==> src/rtl/fetch_pkg.sv <==
// Shared definitions for the instruction-fetch stage.
// Contents:
//   PC_W          - program counter / instruction width (16)
//   RESET_PC_DEF  - default PC loaded on reset
//   PC_INC_DEF    - default sequential increment (16-bit byte-addressed instructions)
//   fetch_state_t - fetch controller states BOOT, RUN, HALT
package fetch_pkg;

  localparam int PC_W = 16;

  localparam logic [PC_W-1:0] RESET_PC_DEF = 16'h0000;
  localparam logic [PC_W-1:0] PC_INC_DEF   = 16'd2;

  typedef enum logic [1:0] {
    BOOT = 2'd0,
    RUN  = 2'd1,
    HALT = 2'd2
  } fetch_state_t;

endpackage

==> src/rtl/fetch_pc_stage_add.sv <==
// Add: the datapath's 16-bit ripple-style adder, reused by the fetch stage
// for the sequential PC computation.
// Ports:
//   a, b  in  16 - operands
//   cin   in  1  - carry in
//   sum   out 16 - modular sum
//   cout  out 1  - carry out
module Add (
  input  logic [15:0] a,
  input  logic [15:0] b,
  input  logic        cin,
  output logic [15:0] sum,
  output logic        cout
);

  assign {cout, sum} = {1'b0, a} + {1'b0, b} + {16'd0, cin};

endmodule

==> src/rtl/fetch_pc_stage.sv <==
// fetch_pc_stage: instruction-fetch stage. Holds the PC, drives the
// instruction-memory address, and loads the IF/ID pipeline register.
// Handles stall, redirect (with one-bubble squash), halt and reset boot.
// Optional feature macro: FETCH_PERF_CNT_EN (stall / bubble counters).
// Ports:
//   clk, rst        - clock, synchronous active-high reset
//   stall_i         - hold PC and IF/ID
//   redirect_i      - taken branch/jump; redirect_pc_i is the target
//   halt_i          - enter HALT (left only by rst)
//   imem_rdata_i    - combinational instruction read of imem_addr_o
//   imem_addr_o     - current PC
//   ifid_valid_o, ifid_instr_o, ifid_pc_plus_o - IF/ID register
//   halted_o        - stage is in HALT
//   stall_cnt_o, bubble_cnt_o - perf counters (0 when feature disabled)
module fetch_pc_stage
  import fetch_pkg::*;
#(
  parameter logic [PC_W-1:0] PC_INC   = PC_INC_DEF,
  parameter logic [PC_W-1:0] RESET_PC = RESET_PC_DEF
) (
  input  logic            clk,
  input  logic            rst,
  input  logic            stall_i,
  input  logic            redirect_i,
  input  logic [PC_W-1:0] redirect_pc_i,
  input  logic            halt_i,
  input  logic [PC_W-1:0] imem_rdata_i,
  output logic [PC_W-1:0] imem_addr_o,
  output logic            ifid_valid_o,
  output logic [PC_W-1:0] ifid_instr_o,
  output logic [PC_W-1:0] ifid_pc_plus_o,
  output logic            halted_o,
  output logic [15:0]     stall_cnt_o,
  output logic [15:0]     bubble_cnt_o
);

  fetch_state_t    state_q, state_d;
  logic [PC_W-1:0] pc_p0, pc_d;
  logic [PC_W-1:0] pc_seq;
  logic            vld_p1, vld_d;
  logic [PC_W-1:0] instr_p1, instr_d;
  logic [PC_W-1:0] pc_plus_p1, pc_plus_d;
  logic            add_cout_unused;

  // Sequential PC; carry out is meaningless for a wrapping PC.
  Add u_add (
    .a    (pc_p0),
    .b    (PC_INC),
    .cin  (1'b0),
    .sum  (pc_seq),
    .cout (add_cout_unused)
  );

  always_comb begin
    state_d   = state_q;
    pc_d      = pc_p0;
    vld_d     = vld_p1;
    instr_d   = instr_p1;
    pc_plus_d = pc_plus_p1;
    case (state_q)
      BOOT: begin
        state_d = RUN;
      end
      RUN: begin
        // Redirect comes from an older instruction, so it wins over a
        // younger halt and over any stall request.
        if (redirect_i) begin
          pc_d  = redirect_pc_i;
          vld_d = 1'b0;
        end else if (halt_i) begin
          state_d = HALT;
          vld_d   = 1'b0;
        end else if (!stall_i) begin
          instr_d   = imem_rdata_i;
          pc_plus_d = pc_seq;
          vld_d     = 1'b1;
          pc_d      = pc_seq;
        end
      end
      HALT: begin
        vld_d = 1'b0;
      end
      default: begin
        state_d = BOOT;
        vld_d   = 1'b0;
      end
    endcase
  end

  // ---- PC (stage 0) -> IF/ID register (stage 1) ----
  always_ff @(posedge clk) begin
    if (rst) begin
      state_q    <= BOOT;
      pc_p0      <= RESET_PC;
      vld_p1     <= 1'b0;
      instr_p1   <= '0;
      pc_plus_p1 <= '0;
    end else begin
      state_q    <= state_d;
      pc_p0      <= pc_d;
      vld_p1     <= vld_d;
      instr_p1   <= instr_d;
      pc_plus_p1 <= pc_plus_d;
    end
  end

  assign imem_addr_o    = pc_p0;
  assign ifid_valid_o   = vld_p1;
  assign ifid_instr_o   = instr_p1;
  assign ifid_pc_plus_o = pc_plus_p1;
  assign halted_o       = (state_q == HALT);

`ifdef FETCH_PERF_CNT_EN
  function automatic logic [15:0] sat_inc(input logic [15:0] v);
    return (v == 16'hFFFF) ? v : v + 16'd1;
  endfunction

  logic        stall_evt, bubble_evt;
  logic [15:0] stall_cnt_q, bubble_cnt_q;

  assign stall_evt  = (state_q == RUN) && stall_i && !redirect_i;
  assign bubble_evt = (state_q == RUN) && redirect_i;

  always_ff @(posedge clk) begin
    if (rst) begin
      stall_cnt_q  <= '0;
      bubble_cnt_q <= '0;
    end else begin
      if (stall_evt)  stall_cnt_q  <= sat_inc(stall_cnt_q);
      if (bubble_evt) bubble_cnt_q <= sat_inc(bubble_cnt_q);
    end
  end

  assign stall_cnt_o  = stall_cnt_q;
  assign bubble_cnt_o = bubble_cnt_q;
`else
  assign stall_cnt_o  = 16'd0;
  assign bubble_cnt_o = 16'd0;
`endif

endmodule

==> config.mk <==
export PLATFORM = asap7
export DESIGN_NAME = fetch_pc_stage
export DESIGN_NICKNAME = d
export VERILOG_FILES = /design/src/rtl/fetch_pkg.sv /design/src/rtl/fetch_pc_stage_add.sv /design/src/rtl/fetch_pc_stage.sv
export SDC_FILE = /design/constraint.sdc
export NUM_CORES = 1
export LEC_CHECK = 0
export ABC_AREA = 1
export BUFFER_PORTS_ARGS = -buffer_cell BUFx2_ASAP7_75t_R
export CORE_ASPECT_RATIO = 0.75
export CORE_MARGIN = 1
export CORE_UTILIZATION = 55
export CORNER = BC
export DETAILED_ROUTE_END_ITERATION = 10
export PLACE_DENSITY = 0.82
export SYNTH_ARGS = -nofsm -noshare
export SYNTH_HDL_FRONTEND = slang
export SYNTH_HIERARCHICAL = 1
export SYNTH_MINIMUM_KEEP_SIZE = 0
export SYNTH_SLANG_ARGS = --single-unit
export TNS_END_PERCENT = 5
==> constraint.sdc <==
# times in ps, capacitances in fF
create_clock -name clk -period 405 [get_ports clk]
set_input_delay 81 -clock clk [delete_from_list [all_inputs] [get_ports clk]]
set_output_delay 81 -clock clk [all_outputs]
set_load 2 [all_outputs]
# ---- Yosys cells after proc, flatten, opt, wreduce, memory -nomap -nowiden
# Cells that the tools add are included.
dict set report word_totals {
  ff_bits 51
  input_bits 37
  out_inout_bits 82
  wordCells 33
}
dict set report classes {
  n_addsub 1
  eq_ne 7
  muxes 10
  bitwise_logic 5
  reduce_logical 5
}
# operator n
set op_table {}
lappend op_table {{$mux W16} 3}
lappend op_table {{$add A16 B2 Y16 const B} 1}
lappend op_table {{$ne A2 B2 Y1 const B} 3}
lappend op_table {{$pmux W2 S3} 1}
lappend op_table {{$reduce_and A3 Y1} 2}
lappend op_table {{$not A1 Y1} 5}
lappend op_table {{$mux W2} 2}
lappend op_table {{$ne A4 B4 Y1 const B} 1}
lappend op_table {{$reduce_and A4 Y1} 1}
lappend op_table {{$mux W1} 3}
lappend op_table {{$eq A2 B1 Y1 const B} 1}
lappend op_table {{$eq A2 B2 Y1 const B} 1}
lappend op_table {{$logic_not A2 Y1} 1}
lappend op_table {{$ne A2 B1 Y1 const B} 1}
lappend op_table {{$pmux W1 S2} 1}
lappend op_table {{$reduce_and A2 Y1} 1}

# ---- Depth between registers and ports, before layout
# Gate-level depths: netlist (run 1).
dict set report logic_depth {
  depth_word 4
  ltp_mapped 14
  depth_no_buf 14
}

# ---- Modules after synthesis
# Netlist (run 1), hierarchy kept.
# module instances cells_each area_each_um2 seq_area_each_um2
set modules_own_cells {}
lappend modules_own_cells {fetch_pc_stage 1 370 43.900 14.872}
lappend modules_own_cells {Add 1 199 22.030 0.000}

# ---- Least setup slack after synthesis (run 1)
# No wires, ideal clock.
dict set report synth_path {
  path_type {register to register}
  startpoint {register pc_p0[1], in the netlist imem_addr_o[1]}
  endpoint {register pc_p0[12], in the netlist imem_addr_o[12]}
  setup_ps 11.6
  arrival_time_ps 215.8
  slack_ps 177.6
  path_stages_with_launch 13
  n_path_buf 0
  period_less_slack_ps 227.4
  path_cell_list {DFFHQNx1 -> INVx1 -> FAx1 -> INVx1 -> NAND2x1 -> AOI21x1 -> NAND3x1 -> NAND2x1 -> XOR2x1 -> NAND2x1 -> NAND2x1 -> NAND3x1 -> AOI21x1}
}
dict set report synth_via {
  elab_chain_cells 4
}
# element line_no
set synth_lines {}
lappend synth_lines {{start: declaration} fetch_pc_stage.sv:38} ;# logic [PC_W-1:0] pc_p0, pc_d;
lappend synth_lines {{start signal: assignment} fetch_pc_stage.sv:100} ;# pc_p0 <= pc_d;
lappend synth_lines {{$add A16 B2 Y16} fetch_pc_stage_add.sv:16} ;# assign {cout, sum} = {1'b0, a} + {1'b0, b} + {16'd0, cin};
lappend synth_lines {{via pc_seq[12]} fetch_pc_stage.sv:39} ;# logic [PC_W-1:0] pc_seq;
lappend synth_lines {{$mux W16} fetch_pc_stage.sv:73} ;# end else if (!stall_i) begin
lappend synth_lines {{$mux W16} fetch_pc_stage.sv:70} ;# end else if (halt_i) begin
lappend synth_lines {{$mux W16} fetch_pc_stage.sv:67} ;# if (redirect_i) begin
# The timed path passes the listed nets, and every way through them passes these cells. The select of a mux whose other input is x is not followed.
# A chain may end at the register's enable or synchronous reset.

# ---- Worst setup path in the final report (run 1)
dict set report layout_path {
  startpoint {register pc_p0[1], in the netlist imem_addr_o[1]}
  endpoint {register pc_p0[8], in the netlist imem_addr_o[8]}
}
# The elaborated chain is that of the path after synthesis.

==> results of run 1 <==
[sequential cells by signal, indices dropped and copies added (netlist names)]
name and flops:
ifid_instr_o 16, ifid_pc_plus_o 16, imem_addr_o 16, state_q 2, ifid_valid_o 1
[layer usage]
metal  GRT usage, %  part of all wire (%)  up-vias
M3            17.55                    46      256
M4            2.836                   9.3       79
M5            2.916                   5.2        0
M7                0                     0        -
M1                -                     -     1871
M2            21.81                    40     2437
M6                0                     0        0
[power breakdown]
| group | internal, mW | total [mW] | leakage [nW] | switching (mW) |
|---|---|---|---|---|
| Clock | 0.0397 | 0.106 | 0.614 | 0.0668 |
| Sequential | 0.202 | 0.206 | 8.37 | 0.00414 |
| Combinational | 0.0795 | 0.212 | 38.2 | 0.132 |
| Total | 0.321 | 0.524 | 47.1 | 0.203 |
[worst register-to-register path, delay by kind of cell (launching register included)]
family                     cells  stage delay (ps)
xor gates and xnor gates       1               29
buffers and inverters          2               42
DFF                            1               38
AOI/OAI and AO/OA              3               50
adders and majority gates      1               31
and+or+nand+nor                4               48
[stage by stage]
stage / power [mW] / worst slack [ps] / utilization [%] / hold WS (ps) / cells
3_3_place_gp: 0.4215 / 112.8 / 63.78 / 43.88 / 756
6_report: 0.5242 / 157.0 / 64.49 / 44.72 / 764
4_1_cts: 0.5231 / 157.7 / 64.49 / 44.50 / 764
3_5_place_dp: 0.4237 / 105.6 / 63.78 / 43.87 / 756
2_1_floorplan: 0.4031 / 179.4 / - / 46.81 / 650
5_1_grt: 0.5402 / 148.7 / 64.49 / 47.57 / 764
[final timing paths]
kind / end / slack (ps) / cells after the start
max: imem_addr_o[8]$_SDFFE_PP0P_ / 157 / 11
max reg2reg: imem_addr_o[8]$_SDFFE_PP0P_ / 157 / 11
min reg2reg: ifid_valid_o$_SDFFE_PP0P_ / 45 / 3
min: ifid_valid_o$_SDFFE_PP0P_ / 45 / 3
[area by class of cell]
class | count | area (um^2) | area share, %
Tap cell | 68 | 1.983 | 2.673
Clock inverter | 2 | 0.1895 | 0.2556
Tie cell | 89 | 3.893 | 5.249
Clock buffer | 6 | 0.6269 | 0.8453
Timing Repair Buffer | 89 | 6.590 | 8.885
Multi-Input combinational cell | 385 | 42.57 | 57.40
Inverter | 74 | 3.441 | 4.639
Sequential cell | 51 | 14.87 | 20.05
[placed cells by master (no fill, tap or decap)]
master,count
INVx1_ASAP7_75t_R,67
INVx5_ASAP7_75t_R,1
AND2x2_ASAP7_75t_R,35
BUFx2_ASAP7_75t_R,86
AOI21x1_ASAP7_75t_R,30
INVx6_ASAP7_75t_R,1
FAx1_ASAP7_75t_R,2
INVx3_ASAP7_75t_R,3
BUFx4_ASAP7_75t_R,5
XOR2x2_ASAP7_75t_R,21
XOR2x1_ASAP7_75t_R,2
NOR2x2_ASAP7_75t_R,5
DFFHQNx1_ASAP7_75t_R,51
INVx4_ASAP7_75t_R,1
OA21x2_ASAP7_75t_R,2
AOI22x1_ASAP7_75t_R,1
AO21x1_ASAP7_75t_R,13
BUFx6f_ASAP7_75t_R,1
NAND2x2_ASAP7_75t_R,15
NOR2x1_ASAP7_75t_R,71
NAND3x2_ASAP7_75t_R,1
NOR3x1_ASAP7_75t_R,1
BUFx3_ASAP7_75t_R,2
NAND3x1_ASAP7_75t_R,22
XNOR2x2_ASAP7_75t_R,12
NAND2x1_ASAP7_75t_R,81
TIEHIx1_ASAP7_75t_R,2
BUFx4f_ASAP7_75t_R,1
INVx2_ASAP7_75t_R,3
TIELOx1_ASAP7_75t_R,87
OAI21x1_ASAP7_75t_R,71
==> results, run 1 <==
- The run finished with clean final reports.
- The critical path required time is 438 ps.
- Dividing the detail-routed wire length by the instance count gives 1.626 um.
- The total global routing track utilization is 9.233%.
- The path class of the lowest-slack min-delay path is reg -> reg.
- The kind of end point of the critical path is a flop.
- The floorplan step set the die height to 11.44 um.
- The number of hold violations in the final report was 0.
- In this design, the stage delay of the slowest critical-path cell is 38 ps.
- In the routed design, unresolved DRC markers number 0.
- Summing all placed instances gives a cell area of 73.35 um^2.
- In this run, post-CTS repair resized a total of 0 instances.
- The routed length on M4 is 115 um.
- The clock latency on the worst-skew pair is 45 ps.
- Summing every instance area after synthesis gives 65.35 um^2.
- The average cell area after synthesis is 0.1161 um^2.
- The repair_antennas step left the layout with diodes totalling 0.
- The gate family responsible for the most delay along the worst path is compound AO/OA/AOI/OAI gates.
- The number of levels in the clock H-tree is 2.
- Dividing the detail-routed via count by the number of cells gives 6.077.
- Walking the worst path, the cells encountered are INVx1, FAx1, INVx1, NAND2x1, AOI21x1, AO21x1, XOR2x2, NAND2x1, NAND2x1, NAND3x1, AOI21x1.
- The launch point of the worst reg-to-reg path is imem_addr_o[1]$_SDFFE_PP0P_.
- The post-route netlist has 28.02% of its cells at a drive strength greater than 1.
- The achievable frequency is 4.033 GHz.
- Clock tree synthesis inserted a total of 5 buffers.
- After clock tree synthesis, the clock-pin slew on the worst setup and hold paths is 23 ps.
- The tool flagged a number of max-cap violations equal to 0.
- The critical path contains buffers and inverters numbering 2 combined.
- TritonCTS built the clock tree.
- The routed design has 1242 um of wire.
- The aggregate negative setup slack is 0 ps.
- The clock root buffer is BUFx4_ASAP7_75t_R.
- The critical path data arrival time is 281 ps.
- The cell that appears most often on the critical path is NAND2x1_ASAP7_75t_R.
- The final setup violation count is 0.
- The cell area after layout is 74.17 um^2.
- Clock skew on the completed layout was measured at 3.237 ps.
- The number of filler cells placed in the layout is 680.
- The HPWL after detailed placement is 1062 um.
- Once the floorplan was initialized, standard cells occupied 56.82% of the core.
- The clock drives 51 sinks.
- The worst-case IR drop observed on VDD is 2388 uV.
- For the pin with the worst max-slew slack, the measured transition is 124.5 ps.
- The number of cell rows is 34.
- The analysis attributes to cell leakage a power of 47.14 nW.
- From synthesis to final layout, the design area changed by 13.50%.
- The remaining global-route overflow is 0.
- In this run the tool buffered the top-level ports with 86 buffer cells.
- The die boundary width is 14.59 um.
- The number of detailed-route iterations in the first pass is 3.
- In this run, the number of DRC markers left after iteration 0 of detailed routing was 53.
- The die covers 166.9 um^2.
- The startpoint of the worst setup timing path is imem_addr_o[1]$_SDFFE_PP0P_.
- For this design the ratio of total power to cell area is 7067 nW/um^2.
- The total setup buffers inserted after CTS is 0.
- For this design, the slowest cell found on the critical path is DFFHQNx1_ASAP7_75t_R.
- The net total in the final layout is 734.
- The congestion estimate from routability-driven global placement came to 0.5759.
- The smallest clock period supported by the final layout is computed as 248.0 ps.
- In the detailed route, the total length drawn on M3 is 567 um.
- The maximum root-to-sink buffer count is 2.
- The largest driver fanout on the critical path is 5.
- The worst slew slack as a fraction of its limit is 61.09%.
- In this run the count of I/O pins placed on the die edge is 119.
- The critical path in this run is classified as reg -> reg.
- The largest net degree at the start of global routing is 34.
- The number of global-route vias before repair is 4434.
- The number of nets with antenna violations after routing is 0.
- The gate count of the mapped netlist is 563.
- The post-route fraction of the period consumed by the critical path is 61.23%.
- The total routed wire length on the M2 layer is 494 um.
- In this run, post-CTS hold repair placed 0 buffers.
- The core area is 115.0 um^2.
- The element type at the critical path start is a flop.
- The source of the worst hold timing path is ifid_valid_o$_SDFFE_PP0P_.
- The number of max-slew violations in the final report is 0.
- The first global-routing pass estimated 2041 um of wire.
- The number of vias in the routed layout is 4643.
- Setup repair after global routing left no endpoint under its margin.
- During synthesis, Yosys emitted a total of 33 warnings.
Power figures use the tool's default switching activity.
==> run 2: changes to the inputs <==
==> constraint.sdc (replaced) <==
# times in ps, capacitances in fF
create_clock -name clk -period 260 [get_ports clk]
set_input_delay 52 -clock clk [delete_from_list [all_inputs] [get_ports clk]]
set_output_delay 52 -clock clk [all_outputs]
set_load 2 [all_outputs]
==> run 2 against run 1 <==
Combinational power rose by 57%. Wire length hardly changed. Via count decreased by 0.65%. Core utilization increased by 0.48 points. Power increased by 62%. First-iteration DRC count rose by 43%. Clock skew decreased by 0.46 ps. Register-to-register slack got worse by 140 ps. Hold slack got worse by 24 ps. Critical path depth is the same. Flip-flop and latch count is the same. Clock power rose by 86%. Largest cell class unchanged.
==> results, run 2 (synthesis gave the netlist of run 1 again) <==
- The flow ran to the end, and the final reports show no timing, DRC or antenna violations.
- The CTS tree is done.
- The number of violations of the max-capacitance limit is 0 (unchanged).
- The number of nets with antenna violations after routing is 0 (unchanged).
- The final RePlAce weighted congestion is 0.5746 (-0.23%).
- The kind of end point of the critical path is a flop.
- The clock skew after layout is 2.779 ps (-0.4588 ps).
- The M4 usage in global routing came to 3.122% (+0.29 points).
- The cell count after placement is 760 (+0.53%).
- The post-route total power is 0.8497 mW (+62%).
- By instance count, the cell type seen most on the critical path is NAND2x1_ASAP7_75t_R.
- The measured slew at the worst slew-check pin is 99.54 ps (-24.97 ps).
- The die boundary width is 14.59 um (unchanged).
- The critical path required time is 292 ps (-146 ps).
- The clock net sink count was 51 (unchanged).
- The number of cell rows is 34 (unchanged).
- The post-detailed-route via-to-cell ratio is 6.014 (-1.0%).
- The post-detailed-routing wire length is 1241 um (about the same).
- The number of cells on the worst reg-to-reg path is 11 (unchanged).
- The remaining global-route overflow is 0 (unchanged).
- The worst slack after detailed placement is 26.51 ps (-79.09 ps).
- The total inserted antenna cells was 0 (unchanged).
- The maximum vdd ir drop is 3980 uV (+67%).
- The number of detailed-route iterations in the first pass came to 2 (-1).
- The fraction of layout instances using a drive strength above 1 is 28.33% (+0.31 points).
- The count of routing violations after the opening detailed-route iteration is 76 (+43%).
- The critical path data arrival time is 273 ps (-9 ps).
- The M3 capacity usage during global routing is 17.80% (+0.25 points).
- The path length in cells of the critical path came to 11 (unchanged).
- The total global routing track utilization is 9.203% (-0.030 points).
- The largest driver fanout on the critical path is 5 (unchanged).
- The number of global-route vias before repair is 4510 (+1.7%).
- Relative to the synthesized area, the layout overhead comes to 14.35%.
- The maximum root-to-sink buffer count is 2 (unchanged).
- The M2 usage is 21.67% (-0.14 points).
- The most frequent standard cell in the layout excluding fill and tap cells is TIELOx1_ASAP7_75t_R.
- The number of cells upsized or downsized after cts is 0 (unchanged).
- The power density normalized to cell area is 11370 nW/um^2 (+61%).
- The clock latency on the worst-skew pair is 44 ps (about the same).
- The final worst setup slack was 19.09 ps (-137.9 ps).
- The number of hold violations in the final report is 0 (unchanged).
- The post-route fraction of the period consumed by the critical path was 92.66% (+31 points).
- The worst slew slack as a fraction of its limit is 68.90% (+7.8 points).
- The leakage dissipation is 47.62 nW (+1.0%).
- The total setup buffers inserted after CTS is 0 (unchanged).
- The number of vias in the routed layout is 4613 (-0.65%).
- The library cells used most frequently in the layout, excluding fill and tap cells, are TIELOx1_ASAP7_75t_R, BUFx2_ASAP7_75t_R, NAND2x1_ASAP7_75t_R, NOR2x1_ASAP7_75t_R, OAI21x1_ASAP7_75t_R.
- The hold-critical path depth is 3 (unchanged).
- The delay of the slowest critical-path stage is 38 ps (about the same).
- The starting density of the core came to 56.82% (unchanged).
- The time the worst path needs with I/O delays and setup is 240.9 ps (-7.075 ps).
- The element type at the critical path start is a flop.
- The highest-utilization routing layer at the global route stage is M2.
- The gate family responsible for the most delay along the worst path is compound AO/OA/AOI/OAI gates.
- The final worst hold slack is 20.68 ps (-24.04 ps).
- The die area is 166.9 um^2 (unchanged).
- The hold-fix buffer count after cts is 0 (unchanged).
- The routed length per instance was 1.618 um (-0.47%).
- The number of ports placed on the die boundary came to 119 (unchanged).
- The HPWL after detailed placement is 1046 um (-1.5%).
- The largest net degree at the start of global routing is 35 (+2.9%).
- Among all stages on the critical path, the largest delay is contributed by DFFHQNx1_ASAP7_75t_R.
- The global-route wire length before repair is 2032 um (-0.44%).
- The count of buffers inserted at the top-level ports is 86 (unchanged).
- The count of placed standard cells in the final layout, fillers left out was 767 (+0.39%).
- The core area came to 115.0 um^2 (unchanged).
- The combined buffer and inverter count along the critical path is 2 (unchanged).
- The final setup violation count is 0 (unchanged).
- Walking the worst path, the cells encountered are INVx1, FAx1, INVx1, NAND2x1, AOI21x1, AO21x1, XOR2x2, NAND2x1, NAND2x1, NAND3x1, AOI21x1.
- The TritonCTS buffer count is 5 (unchanged).
- The clock slew at the register clock pins of the worst setup and hold paths is 22 ps (about the same).
- The clock root buffer is BUFx4_ASAP7_75t_R.
- In this run the worst hold path is classified as in -> reg.
- The total DRC errors in the routed layout is 0 (unchanged).
- Setup repair after global routing left no endpoint under its margin.
- The die height is 11.44 um (unchanged).
- The number of filler cells placed in the layout was 668 (-1.8%).
- By startpoint and endpoint, the worst setup path is classified as reg -> reg.
- The number of levels in the clock H-tree came to 2 (unchanged).
- The sequential cell area in the final layout is 14.87 um^2 (unchanged).
- The footprint of the multi-input gates is 42.57 um^2 (unchanged).
- The aggregate negative setup slack is 0 ps (unchanged).
- The achievable frequency is 4.151 GHz (+2.9%).
- The net total in the final layout is 738 (+0.54%).
- The number of max-slew violations in the final report is 0 (unchanged).
## run 2: final cells by class
| class | count | share of cell area, % |
|---|---|---|
| tie cells | 89 | 5.210 |
| multi-input cells | 385 | 56.98 |
| clock buffers | 6 | 1.268 |
| inverters | 74 | 4.605 |
| repair buffers | 93 | 9.288 |
| clock inverters | 1 | 0.09756 |
| flip-flops and latches | 51 | 19.90 |
| well taps | 68 | 2.654 |
## run 2: tightest hold or removal path: cells and delay by family
kind	cells	cell delay [ps]
buf+inv	1	11
simple gates	1	7
compound gates	1	8
## run 2: worst paths after layout
path | from | end | slack [ps]
worst max-delay path | imem_addr_o[1]$_SDFFE_PP0P_ | imem_addr_o[8]$_SDFFE_PP0P_ | 19
worst max register to register | imem_addr_o[1]$_SDFFE_PP0P_ | imem_addr_o[8]$_SDFFE_PP0P_ | 19
worst min register to register | ifid_valid_o$_SDFFE_PP0P_ | ifid_valid_o$_SDFFE_PP0P_ | 44
worst min-delay path | imem_rdata_i[3] | ifid_instr_o[3]$_SDFFE_PP0P_ | 21
## run 2: through the flow
stage               util [%]  area [um^2]
floorplan                  -        69.15
global placement       64.08        73.70
detailed placement     64.08        73.70
CTS                    64.97        74.72
global route           64.97        74.72
finish                 64.97        74.72
## run 2: report_power, final
part	switching (mW)	total [mW]	internal (mW)
Sequential	0.00637	0.320	0.314
Combinational	0.207	0.332	0.125
Clock	0.0975	0.197	0.0997
## run 2: routing by layer
layer,wire length (um),up-vias
M1,-,1876
M2,493,2382
M3,568,279
M4,126,76
M5,52,0
M6,0,0
M7,0,-
==> run 3: changes to the inputs <==
--- a/config.mk
+++ b/config.mk
@@ -9,10 +9,11 @@
 export BUFFER_PORTS_ARGS = -buffer_cell BUFx2_ASAP7_75t_R
 export CORE_ASPECT_RATIO = 0.75
 export CORE_MARGIN = 1
-export CORE_UTILIZATION = 55
+export CORE_UTILIZATION = 45
 export CORNER = BC
+export CTS_BUF_LIST = BUFx4_ASAP7_75t_R BUFx8_ASAP7_75t_R
 export DETAILED_ROUTE_END_ITERATION = 10
-export PLACE_DENSITY = 0.82
+export PLACE_DENSITY = 0.7
 export SYNTH_ARGS = -nofsm -noshare
 export SYNTH_HDL_FRONTEND = slang
 export SYNTH_HIERARCHICAL = 1
==> run 3 against run 2 <==
Flip-flop and latch count stayed put. Hold slack lost 1.8 ps. Cell count is 1.4% higher. Power is 3.6% lower. Sequential share of layout area down 0.066 points. Non-clock buffer count rose by 2. Die area is 19% higher. Largest cell class unchanged.
==> results, run 3 (synthesis gave the netlist of run 1 again) <==
- The die height is 12.44 um (+8.7%).
- The largest driver fanout on the critical path is 5 (unchanged).
- The number of max-slew violations in the final report came to 0 (unchanged).
- The total global routing track utilization was 8.584% (-0.62 points).
- Setup repair after global routing left no endpoint under its margin.
- The time the worst path needs with I/O delays and setup is 247.4 ps (+6.506 ps).
- The hold-fix buffer count after cts is 0 (unchanged).
- The die area is 197.9 um^2 (+19%).
- The number of levels in the clock H-tree is 2 (unchanged).
- The aggregate negative setup slack is 0 ps (unchanged).
- The HPWL after detailed placement is 1126 um (+7.6%).
- The net total in the final layout is 740 (+0.27%).
- The maximum root-to-sink buffer count is 2 (unchanged).
- Relative to the synthesized area, the layout overhead comes to 14.72%.
- The area after detailed placement is 74.17 um^2 (+0.63%).
- The worst setup path is captured at a flop.
- The power density normalized to cell area is 10930 nW/um^2 (-3.9%).
- The sequential cell area in the final layout is 14.87 um^2 (unchanged).
- TritonCTS built the clock tree.
- The clock latency on the worst-skew pair is 45 ps (+2 ps).
- The die boundary width came to 15.91 um (+9.1%).
- The top cell types in the final layout, fill and taps aside, are TIELOx1_ASAP7_75t_R, BUFx2_ASAP7_75t_R, NAND2x1_ASAP7_75t_R, NOR2x1_ASAP7_75t_R, OAI21x1_ASAP7_75t_R.
- The number of nets with antenna violations after routing is 0 (unchanged).
- The number of cells upsized or downsized after cts is 0 (unchanged).
- The global-route wire length before repair is 2178 um (+7.2%).
- The footprint of the multi-input gates is 42.57 um^2 (unchanged).
- The number of violations of the max-capacitance limit was 0 (unchanged).
- The clock slew at the register clock pins of the worst setup and hold paths came to 24 ps (+2 ps).
- The remaining global-route overflow is 0 (unchanged).
- The post-route total power is 0.8194 mW (-3.6%).
- The post-detailed-routing wire length is 1338 um (+7.8%).
- The number of vias in the routed layout is 4612 (-0.022%).
- The final RePlAce weighted congestion is 0.6193 (+7.8%).
- The critical path required time is 293 ps (about the same).
- The worst slew slack as a fraction of its limit is 69.76% (+0.87 points).
- The measured slew at the worst slew-check pin came to 96.76 ps (-2.771 ps).
- The maximum vdd ir drop is 4318 uV (+8.5%).
- The number of ports placed on the die boundary came to 119 (unchanged).
- The clock skew after layout was 3.343 ps (+0.5645 ps).
- The final worst hold slack was 18.88 ps (-1.806 ps).
- The worst setup path is launched from a flop.
- The core area is 142.4 um^2 (+24%).
- The final setup violation count is 0 (unchanged).
- The clock root buffer is BUFx4_ASAP7_75t_R.
- The count of buffers inserted at the top-level ports came to 86 (unchanged).
- The post-route fraction of the period consumed by the critical path is 95.16% (+2.5 points).
- The leakage dissipation is 47.69 nW (+0.16%).
- The category of the most critical setup path is reg -> reg.
- The achievable frequency was 4.042 GHz (-2.6%).
- The routed length per instance is 1.720 um (+6.3%).
- The cell area after layout is 74.97 um^2 (+0.33%).
- The critical path data arrival time is 280 ps (+7 ps).
- The clock net sink count is 51 (unchanged).
- The number of hold violations in the final report is 0 (unchanged).
- The number of global-route vias before repair came to 4606 (+2.1%).
- The count of routing violations after the opening detailed-route iteration was 27 (-64%).
- The min-delay analysis places its worst path in the category in -> reg.
- The starting density of the core is 45.89% (-11 points).
- The total DRC errors in the routed layout is 0 (unchanged).
- The post-detailed-route via-to-cell ratio is 5.928 (-1.4%).
- The most frequent standard cell in the layout excluding fill and tap cells is TIELOx1_ASAP7_75t_R.
- The fraction of layout instances using a drive strength above 1 came to 28.63% (+0.31 points).
- The total inserted antenna cells is 0 (unchanged).
- The run finished with clean final reports.
- The largest net degree at the start of global routing is 29 (-17%).
- The TritonCTS buffer count was 5 (unchanged).
- The number of detailed-route iterations in the first pass is 4 (+2).
- The number of cell rows came to 38 (+12%).
- The total setup buffers inserted after CTS was 0 (unchanged).
- The number of filler cells placed in the layout is 815 (+22%).
run 3: cell types whose count changed in the layout (fill, tap and decap cells not counted), sizes merged:
cell / change
INV: +2
BUF: +1
run 3: area by class of cell:
type	instances	share of cell area, %
clock buffer	5	0.6807
inverter	74	4.590
multi-input combinational	385	56.79
tap	76	2.956
timing repair buffer	95	9.568
sequential	51	19.84
tie	89	5.193
clock inverter	3	0.3890
run 3: layer usage:
| metal | GRT usage (%) | part of all wire, % | wire (um) | vias to the layer above |
|---|---|---|---|---|
| M4 | 2.492 | 9.9 | 133 | 71 |
| M7 | 0 | 0 | 0 | - |
| M1 | - | - | - | 1883 |
| M6 | 0 | 0 | 0 | 0 |
| M3 | 16.78 | 46 | 611 | 249 |
| M2 | 20.12 | 40 | 534 | 2409 |
| M5 | 2.489 | 4.4 | 59 | 0 |
run 3: per-stage QoR:
step	instances	worst slack (ps)	util, %
CTS	778	15.46	52.65
finish	778	12.59	52.65
floorplan	650	34.43	-
global route	778	3.766	52.65
global placement	770	27.11	52.09
detailed placement	770	21.90	52.09
run 3: final timing paths:
check / cells after the start / from / slack [ps] / end
hold reg to reg: 3 / ifid_valid_o$_SDFFE_PP0P_ / 45 / ifid_valid_o$_SDFFE_PP0P_
hold / removal: 3 / imem_rdata_i[9] / 19 / ifid_instr_o[9]$_SDFFE_PP0P_
setup / recovery: 11 / imem_addr_o[1]$_SDFFE_PP0P_ / 13 / imem_addr_o[8]$_SDFFE_PP0P_
setup reg to reg: 11 / imem_addr_o[1]$_SDFFE_PP0P_ / 13 / imem_addr_o[8]$_SDFFE_PP0P_
run 3: power by group:
group          switching, mW  leakage, nW  internal [mW]
logic                  0.208         38.7          0.125
registers            0.00626         8.37          0.314
clock network          0.111        0.609         0.0556
run 3: worst max-delay path, stage by stage (launching register included):
cell and delay (ps):
DFFHQNx1_ASAP7_75t_R 38, INVx1_ASAP7_75t_R 21, FAx1_ASAP7_75t_R 32, INVx1_ASAP7_75t_R 22, NAND2x1_ASAP7_75t_R 16, AOI21x1_ASAP7_75t_R 15, AO21x1_ASAP7_75t_R 22, XOR2x2_ASAP7_75t_R 27
NAND2x1_ASAP7_75t_R 8, NAND2x1_ASAP7_75t_R 11, NAND3x1_ASAP7_75t_R 9, AOI21x1_ASAP7_75t_R 11
